**config.mk**
```make
export PLATFORM = asap7
export DESIGN_NAME = tone_decoder
export DESIGN_NICKNAME = d
export VERILOG_FILES = /design/src/rtl/tone_decoder.sv
export SDC_FILE = /design/constraint.sdc
export NUM_CORES = 1
export LEC_CHECK = 0
export ABC_AREA = 1
export BUFFER_PORTS_ARGS = -buffer_cell BUFx2_ASAP7_75t_R
export CAP_MARGIN = 25
export CORE_MARGIN = 1.5
export CORE_UTILIZATION = 61
export CORNER = TC
export DETAILED_ROUTE_END_ITERATION = 12
export GPL_ROUTABILITY_DRIVEN = 1
export GPL_TIMING_DRIVEN = 0
export PLACE_DENSITY = 0.87
export SYNTH_ARGS = -nofsm -noshare
export SYNTH_HDL_FRONTEND = slang
export SYNTH_SLANG_ARGS = --single-unit
export TNS_END_PERCENT = 50
```
**constraint.sdc**
```tcl
# times in ps, capacitances in fF
create_clock -name clk_i -period 760 [get_ports clk_i]
set_clock_uncertainty 20 [all_clocks]
set_input_delay 114 -clock clk_i [delete_from_list [all_inputs] [get_ports clk_i]]
set_output_delay 114 -clock clk_i [all_outputs]
set_load 2 [all_outputs]
```
**src/rtl/tone_decoder.sv**
```systemverilog
// ============================================================================
// tone_decoder : measures and locks onto the half-period of a square wave.
// Optional glitch rejection of edges closer than MIN_HALF: TONE_DEC_GLITCH_EN.
// Revision: 1.0
// ============================================================================
`default_nettype none

module tone_decoder #(
  parameter int CNT_W       = 22,
  parameter int TIMEOUT_CYC = 4000000,
  parameter int LOCK_N      = 3,
  parameter int TOL         = 1,
  parameter int MIN_HALF    = 4
) (
  input  logic             clk_i,
  input  logic             rst_i,
  input  logic             tone_i,
  output logic             active_o,
  output logic [CNT_W-1:0] half_per_o,
  output logic             upd_o
);

  typedef enum logic [1:0] {
    IDLE  = 2'd0,
    ARM   = 2'd1,
    TRACK = 2'd2,
    LOCK  = 2'd3
  } state_t;

  if ((LOCK_N < 1) || (LOCK_N > 15) || (MIN_HALF < 0) || (TOL < 0) ||
      (TIMEOUT_CYC < 1) || (longint'(TIMEOUT_CYC) >= (longint'(1) << CNT_W))) begin : g_param_check
    $error("tone_decoder: parameter out of range");
  end

  state_t             state_q, state_d;
  logic               sync1_q, sync1_d;
  logic               sync2_q, sync2_d;
  logic               sync3_q, sync3_d;
  logic [CNT_W-1:0]   cnt_q, cnt_d;
  logic [CNT_W-1:0]   prev_q, prev_d;
  logic [3:0]         match_q, match_d;
  logic               active_q, active_d;
  logic [CNT_W-1:0]   half_per_q, half_per_d;
  logic               upd_q, upd_d;

  logic               tone_edge;
  logic               edge_ok;
  logic               timeout;
  logic [CNT_W:0]     diff;
  logic               is_match;
  logic [3:0]         match_inc;
  logic               lock_hit;

  assign tone_edge = sync2_q ^ sync3_q;

`ifdef TONE_DEC_GLITCH_EN
  // IDLE has no running count, so the first edge is always taken.
  assign edge_ok = tone_edge && ((state_q == IDLE) || (cnt_q >= CNT_W'(MIN_HALF)));
`else
  assign edge_ok = tone_edge;
`endif

  assign timeout   = (state_q != IDLE) && (cnt_q == CNT_W'(TIMEOUT_CYC));
  assign match_inc = match_q + 4'd1;
  assign lock_hit  = (match_inc == 4'(LOCK_N));
  assign is_match  = (diff <= (CNT_W+1)'(TOL));

  always_comb begin
    diff = '0;
    if (cnt_q >= prev_q) begin
      diff = {1'b0, cnt_q} - {1'b0, prev_q};
    end else begin
      diff = {1'b0, prev_q} - {1'b0, cnt_q};
    end
  end

  always_comb begin
    state_d    = state_q;
    sync1_d    = tone_i;
    sync2_d    = sync1_q;
    sync3_d    = sync2_q;
    cnt_d      = cnt_q;
    prev_d     = prev_q;
    match_d    = match_q;
    active_d   = active_q;
    half_per_d = half_per_q;
    upd_d      = 1'b0;

    if (state_q == IDLE) begin
      cnt_d = '0;
      if (edge_ok) begin
        state_d = ARM;
        cnt_d   = CNT_W'(1);
      end
    end else begin
      cnt_d = (cnt_q == {CNT_W{1'b1}}) ? cnt_q : cnt_q + CNT_W'(1);
      if (timeout) begin
        state_d    = IDLE;
        cnt_d      = '0;
        active_d   = 1'b0;
        half_per_d = '0;
        match_d    = '0;
      end else if (edge_ok) begin
        // cnt_q is the measurement: cycle distance since the last accepted edge.
        cnt_d  = CNT_W'(1);
        prev_d = cnt_q;
        case (state_q)
          ARM: begin
            match_d = '0;
            state_d = TRACK;
          end
          TRACK: begin
            if (is_match) begin
              match_d = match_inc;
              if (lock_hit) begin
                state_d    = LOCK;
                half_per_d = cnt_q;
                active_d   = 1'b1;
                upd_d      = 1'b1;
              end
            end else begin
              match_d = '0;
            end
          end
          LOCK: begin
            if (is_match) begin
              half_per_d = cnt_q;
              upd_d      = 1'b1;
            end else begin
              state_d    = TRACK;
              active_d   = 1'b0;
              half_per_d = '0;
              match_d    = '0;
            end
          end
          default: begin
            state_d = IDLE;
          end
        endcase
      end
    end
  end

  always_ff @(posedge clk_i) begin
    if (rst_i) begin
      state_q    <= IDLE;
      sync1_q    <= 1'b0;
      sync2_q    <= 1'b0;
      sync3_q    <= 1'b0;
      cnt_q      <= '0;
      prev_q     <= '0;
      match_q    <= '0;
      active_q   <= 1'b0;
      half_per_q <= '0;
      upd_q      <= 1'b0;
    end else begin
      state_q    <= state_d;
      sync1_q    <= sync1_d;
      sync2_q    <= sync2_d;
      sync3_q    <= sync3_d;
      cnt_q      <= cnt_d;
      prev_q     <= prev_d;
      match_q    <= match_d;
      active_q   <= active_d;
      half_per_q <= half_per_d;
      upd_q      <= upd_d;
    end
  end

  assign active_o   = active_q;
  assign half_per_o = half_per_q;
  assign upd_o      = upd_q;

endmodule

`default_nettype wire
```
==> flow_summary.json, run 1 <==
{
  "fin_crit_ps": 675,
  "core-area_um2": 207,
  "grt_setup_unrepaired": "false",
  "setup_viol": 0,
  "postRouteAntennaNets": 0,
  "vdd.ir_drop.worst_mv": 1.65,
  "final_cells": 1276,
  "die_y_um": 17.5,
  "critPathLaunchType": "flop",
  "grt_pass1_wl_um": 4150,
  "path_buf_inv": 5,
  "min_period_over_period_pct": 88.8,
  "cellLeakagePower_nw": 141,
  "reg2reg_slack_ps": 85,
  "syn_to_final_growth_pct": 6.13,
  "cts_tree": "done",
  "whs_path_depth": 1,
  "wire_per_inst_um": 2.01,
  "max_clock_freq_mhz": 1480,
  "critPathMaxFanout": 10,
  "synth_fp_nets": 1133,
  "register_area_um2": 22.5,
  "io_pins": 27,
  "syn_area_per_cell_um2": 0.114,
  "worstSetupPathType": "flop to flop",
  "hp-start": "sync1_q",
  "clk_pin_slew_ps": 29,
  "syn-instance-count": 1128,
  "cellPowerDensity_nw_per_um2": 4070,
  "ys_seq_elements": 77,
  "dieArea_um2": 306,
  "drt_iter0_drc": 151,
  "hold_viol": 0,
  "cts_resized": 0,
  "r2r_cells": 20,
  "cap_violations": 0,
  "finalSetupTns_ps": 0,
  "tightest_slew_ps": 86.1,
  "hold_ws_ps": 28.5,
  "start_util_pct": 61.9,
  "cts_setup_buffers": 0,
  "reg2reg_from": "cnt_q[0]",
  "n_antenna_cell": 0,
  "dp.cells": 1260,
  "cts_buffers": 9,
  "cts-root-buf": "BUFx4",
  "grt.overflow.total": 0,
  "hold_buffers": 0,
  "slew_headroom_pct": 73.1,
  "grtUsageTotal_pct": 10.5,
  "multi_input_comb_area_um2": 91.5,
  "grt_pass1_vias": 8393,
  "hp-class": "flop to flop",
  "cts_max_level": 3,
  "hold_path_end": "sync2_q",
  "place_congestion": 0.613,
  "clk_latency_ps": 66,
  "cp_slowest_stage_delay_ps": 72,
  "vias_per_cell": 7.17,
  "fill_cells": 1037,
  "clockBufferDepth": 2,
  "dieWidth_um": 17.5,
  "status": "completed",
  "nNetsFinal": 1170,
  "io_buffers": 26,
  "seq_area_frac_synth_pct": 17.5,
  "end_kind": "flop",
  "routed_wl_um": 2570,
  "worstReg2RegEnd": "half_per_o[9]",
  "yosys_warnings": 1,
  "vias": 9155,
  "rows": 53,
  "synth.distinct_cells": 37,
  "drive_gt1_share_pct": 27.4,
  "drc": 0,
  "dp_hpwl_um": 2250,
  "syn-cell-area_um2": 128,
  "cp_slowest_cell": "DFFHQNx1",
  "crit_required_ps": 793,
  "crit_family": "simple AND/OR/NAND/NOR gates",
  "maxSlewViolCount": 0,
  "first_pass_iters": 3,
  "grt_max_degree": 16,
  "path_cells": "INVx1 > NOR2x1 > INVx1 > FAx1 > INVx1 > NAND2x1 > AOI21x1 > OAI21x1 > NAND2x2 > BUFx12f > OAI21x1 > NAND2x1 > NOR2x2 > NAND2x2 > NOR2x2 > NAND2x2 > AOI21x1 > BUFx6f > OAI21x1 > NOR2x2",
  "cts_sinks": 77,
  "cp.arrival_ps": 709
}
## worst max-delay path by stage
stage                        start              to  slack [ps]  depth (start not counted)
after global routing      cnt_q[0]   half_per_o[7]          59                         20
after global placement    cnt_q[0]  half_per_o[12]          92                         20
final                     cnt_q[0]   half_per_o[9]          85                         20
after floorplan           cnt_q[0]  half_per_o[17]         184                         20
after CTS                 cnt_q[0]  half_per_o[15]          87                         20
after detailed placement  cnt_q[0]   half_per_o[8]          89                         20
## power breakdown
group          internal [W]  switching, W
Sequential         0.000122    0.00000197
Clock             0.0000640     0.0000490
Combinational      0.000117      0.000199
Total              0.000304      0.000250
## synth_stat cells
| cell | n | share of area [%] |
|---|---|---|
| AND2x2 | 28 | 1.9 |
| AND3x1 | 25 | 1.7 |
| AND4x1 | 7 | 0.56 |
| AND5x1 | 4 | 0.36 |
| AO21x1 | 23 | 1.6 |
| AOI211x1 | 1 | 0.14 |
| AOI21x1 | 116 | 11 |
| AOI22x1 | 1 | 0.11 |
| BUFx12f | 2 | 0.41 |
| BUFx2 | 14 | 0.80 |
| BUFx3 | 11 | 0.75 |
| BUFx4f | 9 | 0.82 |
| BUFx6f | 18 | 2.0 |
| DFFHQNx1 | 77 | 18 |
| FAx1 | 2 | 0.32 |
| INVx1 | 156 | 5.3 |
| INVx2 | 18 | 0.82 |
| INVx3 | 1 | 0.057 |
| INVx5 | 1 | 0.080 |
| MAJx2 | 1 | 0.10 |
| NAND2x1 | 147 | 10 |
| NAND2x2 | 27 | 3.1 |
| NAND3x1 | 24 | 3.0 |
| NAND3x2 | 1 | 0.23 |
| NOR2x1 | 122 | 8.3 |
| NOR2x2 | 36 | 4.1 |
| NOR3x1 | 19 | 2.4 |
| NOR3x2 | 1 | 0.23 |
| OA211x2 | 29 | 2.6 |
| OA21x2 | 32 | 2.5 |
| OAI21x1 | 113 | 10 |
| OR3x1 | 8 | 0.55 |
| OR4x1 | 2 | 0.16 |
| XNOR2x1 | 2 | 0.27 |
| XNOR2x2 | 14 | 1.8 |
| XOR2x1 | 1 | 0.14 |
| XOR2x2 | 35 | 4.4 |
## final cells by class
class                      count  area share [%]
timing repair buffer          26            1.39
inverter                     176            5.91
tap                          106            2.27
clock buffer                  12            1.64
sequential                    77            16.5
buffer                        54            4.54
clock inverter                 4           0.471
multi-input combinational    821            67.3
## through the flow
stage,worst slack (ps),util [%],power [W],area [um2]
after global routing,58.8,65.7,0.000571,136
after global placement,92.3,64.3,0.000441,133
after floorplan,184,-,0.000414,128
after detailed placement,88.8,64.3,0.000445,133
final,85.0,65.7,0.000554,136
after CTS,87.0,65.7,0.000553,136
## metal layers
metal  wire [um]  vias to the layer above  global-route usage (%)
M4           223                       34                    1.79
M6             0                        0                       0
M7             0                        -                       0
M1             -                     3676                       -
M2           965                     4992                    24.3
M3          1340                      453                    22.7
M5            38                        0                    1.60
## registers in the layout (all words and copies together), names as in the netlist, 2 cells and up
signal and count:
cnt_q 22, match_q 4, prev_q 22, half_per_o 22, state_q 2
## cell families after synthesis
family          after synthesis  share of synthesized area (%)
compound gates              315                           27.8
xor+xnor                     52                           6.54
fa+ha+maj                     3                          0.421
buf+inv                     230                           11.1
flops                        77                           17.5
simple gates                451                           36.6
## layout by cell type (no fill, tap or decap), types with 29 or more instances in the layout
master	instances
AOI21x1	116
BUFx2	40
DFFHQNx1	77
INVx1	156
NAND2x1	147
NOR2x1	122
NOR2x2	36
OA211x2	29
OA21x2	32
OAI21x1	113
XOR2x2	35
Note: power is estimated with default switching activity, not from simulation.
==> run 2: changes to the inputs <==
--- a/config.mk
+++ b/config.mk
@@ -7,7 +7,8 @@
 export LEC_CHECK = 0
 export ABC_AREA = 1
 export BUFFER_PORTS_ARGS = -buffer_cell BUFx2_ASAP7_75t_R
-export CAP_MARGIN = 25
+export CAP_MARGIN = 20
+export CORE_ASPECT_RATIO = 1.25
 export CORE_MARGIN = 1.5
 export CORE_UTILIZATION = 61
 export CORNER = TC
==> run 2 against run 1 <==
Against the previous run: power decreased by 3.4%; critical endpoint is now half_per_o[10]; utilization increased by 0.27 points; first-iteration DRC count decreased by 53%; clock power decreased by 18%; non-clock buffer count unchanged; critical path depth unchanged; largest cell class unchanged; combinational power about the same; highest routed layer unchanged; fmax decreased by 1.3%; sequential cell count unchanged; hold slack improved by 5.5 ps.
==> flow_summary.json, run 2 (synthesis results as in run 1) <==
{
  "cellPowerDensity_nw_per_um2": 3940,
  "p_seq_share_pct": 23.2,
  "io_pins": 27,
  "hold_viol": 0,
  "dp_hpwl_um": 2300,
  "cts_buffers": 9,
  "vdd.ir_drop.worst_mv": 1.40,
  "end_kind": "flop",
  "grt_pass1_vias": 8467,
  "critPathMaxFanout": 10,
  "hold_path_end": "sync2_q",
  "worstSetupPathType": "flop to flop",
  "drt_iter0_drc": 71,
  "reg2reg_slack_ps": 76,
  "clk_pin_slew_ps": 25,
  "max_clock_freq_mhz": 1460,
  "rows": 59,
  "postRouteAntennaNets": 0,
  "min_period_over_period_pct": 90.0,
  "cellLeakagePower_nw": 140,
  "intPower_w": 0.000290,
  "clk_latency_ps": 64,
  "crit_required_ps": 790,
  "drc": 0,
  "r2r_cells": 20,
  "p_sw_share_pct": 45.7,
  "status": "completed",
  "n_antenna_cell": 0,
  "io_buffers": 26,
  "path_cells": "INVx1 > NOR2x1 > INVx1 > FAx1 > INVx1 > NAND2x1 > AOI21x1 > OAI21x1 > NAND2x2 > BUFx12f > OAI21x1 > NAND2x1 > NOR2x2 > NAND2x2 > NOR2x2 > NAND2x2 > AOI21x1 > BUFx6f > OAI21x1 > NOR2x2",
  "cts-root-buf": "BUFx4",
  "drive_gt1_share_pct": 27.4,
  "clockBufferDepth": 2,
  "cp.arrival_ps": 714,
  "tightest_slew_ps": 86.5,
  "whs_path_depth": 1,
  "grtUsageTotal_pct": 10.5,
  "grt_setup_unrepaired": "false",
  "hold_buffers": 0,
  "final_cell_mix": "INVx1 (156), NAND2x1 (147), NOR2x1 (122)",
  "cts_setup_buffers": 0,
  "hp-start": "sync1_q",
  "cp_slowest_stage_delay_ps": 70,
  "cap_violations": 0,
  "dieArea_um2": 307,
  "hp-class": "flop to flop",
  "finalSetupTns_ps": 0,
  "cts_max_level": 3,
  "critPathLaunchType": "flop",
  "dieWidth_um": 16.0,
  "cts_tree": "done",
  "clkPwrFrac_pct": 17.2,
  "syn_to_final_growth_pct": 5.80,
  "routed_wl_um": 2630,
  "vias": 9179,
  "cts_sinks": 77,
  "grt_pass1_wl_um": 4190,
  "nNetsFinal": 1170,
  "place_congestion": 0.556,
  "cp_slowest_cell": "DFFHQNx1",
  "slew_headroom_pct": 73.0,
  "power_w": 0.000535,
  "die_y_um": 19.2,
  "grt_max_degree": 13,
  "power.net_switching_w": 0.000244,
  "reg2reg_from": "cnt_q[0]",
  "first_pass_iters": 3,
  "start_util_pct": 62.4,
  "core-area_um2": 206,
  "grt.overflow.total": 0,
  "fin_crit_ps": 684,
  "final_common_cell": "INVx1",
  "combinationalPowerShare_pct": 59.5,
  "setup_viol": 0,
  "vias_per_cell": 7.13,
  "wire_per_inst_um": 2.04,
  "worstReg2RegEnd": "half_per_o[10]",
  "maxSlewViolCount": 0,
  "cts_resized": 0
}
-- run 2: per-stage QoR --
| stage | instance area, um2 | utilization, % | hold WS (ps) | std cells | setup slack (ps) |
|---|---|---|---|---|---|
| 2_1_floorplan | 128 | - | 28.9 | 1128 | 184 |
| 3_3_place_gp | 134 | 65.0 | 34.6 | 1272 | 83.9 |
| 3_5_place_dp | 134 | 65.0 | 34.7 | 1272 | 79.5 |
| 4_1_cts | 136 | 66.0 | 31.3 | 1288 | 78.0 |
| 5_1_grt | 136 | 66.0 | 33.7 | 1288 | 49.6 |
| 6_report | 136 | 66.0 | 34.0 | 1288 | 76.3 |
-- run 2: worst max path at each step --
stage / start / endpoint / slack [ps] / cells after the start
floorplan: cnt_q[0] / half_per_o[17] / 184 / 20
global placement: cnt_q[0] / half_per_o[8] / 84 / 20
detailed placement: cnt_q[0] / half_per_o[10] / 80 / 20
CTS: cnt_q[0] / half_per_o[10] / 78 / 20
global route: cnt_q[0] / half_per_o[10] / 50 / 20
finish: cnt_q[0] / half_per_o[10] / 76 / 20
-- run 2: cell type report --
cell class,count,area (um2)
Multi-Input combinational cell,821,91.5
Fill cell,1073,69.9
Clock inverter,1,0.0729
Tap cell,118,3.44
Inverter,176,8.05
Timing Repair Buffer,26,1.90
Clock buffer,15,2.03
Sequential cell,77,22.5
Buffer,54,6.18
-- run 2: critical path: cells and delay by family (launching register included) --
kind	cells	cell delay [ps]
simple gates	9	200
flops	1	70
compound gates	5	141
fa+ha+maj	1	39
buf+inv	5	176
-- run 2: power groups by stage --
stage          Combinational (W)   Clock, W  Sequential, W
6_report                0.000319  0.0000921       0.000124
5_1_grt                 0.000331  0.0000960       0.000124
4_1_cts                 0.000317  0.0000925       0.000124
3_5_place_dp            0.000317          0       0.000130
3_3_place_gp            0.000313          0       0.000130
2_1_floorplan           0.000285          0       0.000129
-- run 2: routing by layer --
layer | vias up | global-route usage [%] | wire (um)
M1 | 3676 | - | -
M2 | 5045 | 20.7 | 877
M3 | 426 | 26.0 | 1540
M4 | 32 | 1.09 | 159
M5 | 0 | 1.94 | 49
M6 | 0 | 0 | 0
M7 | - | 0 | 0
==> run 3: changes to the inputs <==
--- a/config.mk
+++ b/config.mk
@@ -7,15 +7,15 @@
 export LEC_CHECK = 0
 export ABC_AREA = 1
 export BUFFER_PORTS_ARGS = -buffer_cell BUFx2_ASAP7_75t_R
-export CAP_MARGIN = 20
+export CAP_MARGIN = 10
 export CORE_ASPECT_RATIO = 1.25
 export CORE_MARGIN = 1.5
-export CORE_UTILIZATION = 61
+export CORE_UTILIZATION = 46
 export CORNER = TC
 export DETAILED_ROUTE_END_ITERATION = 12
 export GPL_ROUTABILITY_DRIVEN = 1
 export GPL_TIMING_DRIVEN = 0
-export PLACE_DENSITY = 0.87
+export PLACE_DENSITY = 0.71
 export SYNTH_ARGS = -nofsm -noshare
 export SYNTH_HDL_FRONTEND = slang
 export SYNTH_SLANG_ARGS = --single-unit
==> run 3 against run 2 <==
Against the previous run: register-to-register slack about the same; critical path depth is the same; fmax is essentially flat; sequential power is essentially flat; non-clock buffer count stayed put; sequential cell count is the same; via count down 2.7%; die area is 27% higher; combinational power hardly changed; design area grew 0.92%.
==> flow_summary.json, run 3 (synthesis results as in run 1) <==
{
  "whs_path_depth": 1,
  "hold_viol": 0,
  "power_w": 0.000562,
  "hold_buffers": 0,
  "grt_pass1_vias": 8254,
  "hp-class": "flop to flop",
  "vdd.ir_drop.worst_mv": 1.79,
  "status": "completed",
  "hp-start": "sync1_q",
  "placed_area_um2": 134,
  "rows": 68,
  "cp_slowest_cell": "DFFHQNx1",
  "path_cells": "INVx1 > NOR2x1 > INVx1 > FAx1 > INVx1 > NAND2x1 > AOI21x1 > OAI21x1 > NAND2x2 > BUFx12f > OAI21x1 > NAND2x1 > NOR2x2 > NAND2x2 > NOR2x2 > NAND2x2 > AOI21x1 > BUFx6f > OAI21x1 > NOR2x2",
  "fin_crit_ps": 684,
  "cts_buffers": 9,
  "hold_path_end": "sync2_q",
  "timing.final.ws_setup_ps": 76.1,
  "grtUsageTotal_pct": 8.68,
  "min_period_over_period_pct": 90.0,
  "cp_slowest_stage_delay_ps": 73,
  "r2r_cells": 20,
  "grt_use_m3_pct": 20.3,
  "cts_max_level": 3,
  "die_y_um": 21.7,
  "grt_max_degree": 14,
  "start_util_pct": 46.9,
  "finalSetupTns_ps": 0,
  "io_buffers": 26,
  "setup_viol": 0,
  "place_ws_ps": 73.2,
  "place_congestion": 0.635,
  "worstSetupPathType": "flop to flop",
  "grt.overflow.total": 0,
  "cellPowerDensity_nw_per_um2": 4110,
  "grt_setup_unrepaired": "false",
  "vias": 8935,
  "design_area_um2": 137,
  "clk_latency_ps": 65,
  "cts_tree": "done",
  "reg2reg_slack_ps": 76,
  "drt_iter0_drc": 121,
  "cts_setup_buffers": 0,
  "clockBufferDepth": 2,
  "worstReg2RegEnd": "half_per_o[7]",
  "clk_pin_slew_ps": 27,
  "cp.arrival_ps": 716,
  "final_common_cell": "INVx1",
  "maxSlewViolCount": 0,
  "path_buf_inv": 5,
  "vias_per_cell": 6.84,
  "reg2reg_from": "cnt_q[0]",
  "nNetsFinal": 1170,
  "postRouteAntennaNets": 0,
  "cts_resized": 0,
  "cap_violations": 0,
  "grt_pass1_wl_um": 4320,
  "crit_family": "simple AND/OR/NAND/NOR gates",
  "max_clock_freq_mhz": 1460,
  "hold_ws_ps": 25.6,
  "n_antenna_cell": 0,
  "m2_usage_pct": 18.0,
  "dp_hpwl_um": 2420,
  "critPathLaunchType": "flop",
  "dieArea_um2": 388,
  "slew_headroom_pct": 72.5,
  "drive_gt1_share_pct": 27.4,
  "cts_sinks": 77,
  "dieWidth_um": 17.9,
  "cellLeakagePower_nw": 141,
  "tightest_slew_ps": 87.9,
  "grt-busiest-layer": "M3",
  "crit_required_ps": 792,
  "drc": 0,
  "use_m4_pct": 1.12,
  "io_pins": 27,
  "critPathMaxFanout": 10,
  "core-area_um2": 274,
  "wire_per_inst_um": 2.10,
  "first_pass_iters": 4,
  "end_kind": "flop",
  "routed_wl_um": 2740,
  "cts-root-buf": "BUFx4",
  "final_cell_mix": "INVx1 (156), NAND2x1 (147), NOR2x1 (122)",
  "syn_to_final_growth_pct": 6.78
}
-- run 3: changes by cell type in the layout (fill, tap and decap cells not counted) --
cell / delta
BUFx2: -2
BUFx24: +2
-- run 3: worst max-delay path by stage --
stage	slack, ps	startpoint	to	depth (start not counted)
CTS	72	cnt_q[0]	half_per_o[10]	20
global placement	76	cnt_q[0]	half_per_o[12]	20
detailed placement	73	cnt_q[0]	half_per_o[10]	20
floorplan	184	cnt_q[0]	half_per_o[17]	20
finish	76	cnt_q[0]	half_per_o[7]	20
global route	45	cnt_q[0]	half_per_o[10]	20
-- run 3: cell type report --
type                    count  area [um2]
fillers                  1477         137
multi-input cells         821        91.5
flip-flops and latches     77        22.5
inverters                 176        8.05
plain buffers              54        6.18
well taps                 136        3.97
clock buffers              15        2.76
repair buffers             26        1.90
clock inverters             1      0.0729
-- run 3: metal layers --
metal	wire length, um	part of all wire [%]
M3	1560	57
M6	0	0
M5	57	2.1
M2	995	36
M7	2	0.073
M4	125	4.6
-- run 3: report_power, final --
part	internal [W]	total [W]	switching (W)
clock network	0.0000743	0.000119	0.0000451
registers	0.000122	0.000124	0.00000200
logic	0.000117	0.000319	0.000201
total	0.000314	0.000562	0.000248
-- run 3: worst register-to-register path, stage delays in order, from the launching register on --
cell	delay (ps)
DFFHQNx1	73
INVx1	37
NOR2x1	26
INVx1	27
FAx1	39
INVx1	42
NAND2x1	27
AOI21x1	16
OAI21x1	35
NAND2x2	41
BUFx12f	41
OAI21x1	34
NAND2x1	22
NOR2x2	21
NAND2x2	14
NOR2x2	21
NAND2x2	22
AOI21x1	42
BUFx6f	41
OAI21x1	18
NOR2x2	13
-- run 3: per-stage QoR --
step / utilization [%] / instances
after floorplan: - / 1128
final: 50.0 / 1306
after global placement: 49.0 / 1290
after global routing: 50.0 / 1306
after detailed placement: 49.0 / 1290
after CTS: 50.0 / 1306
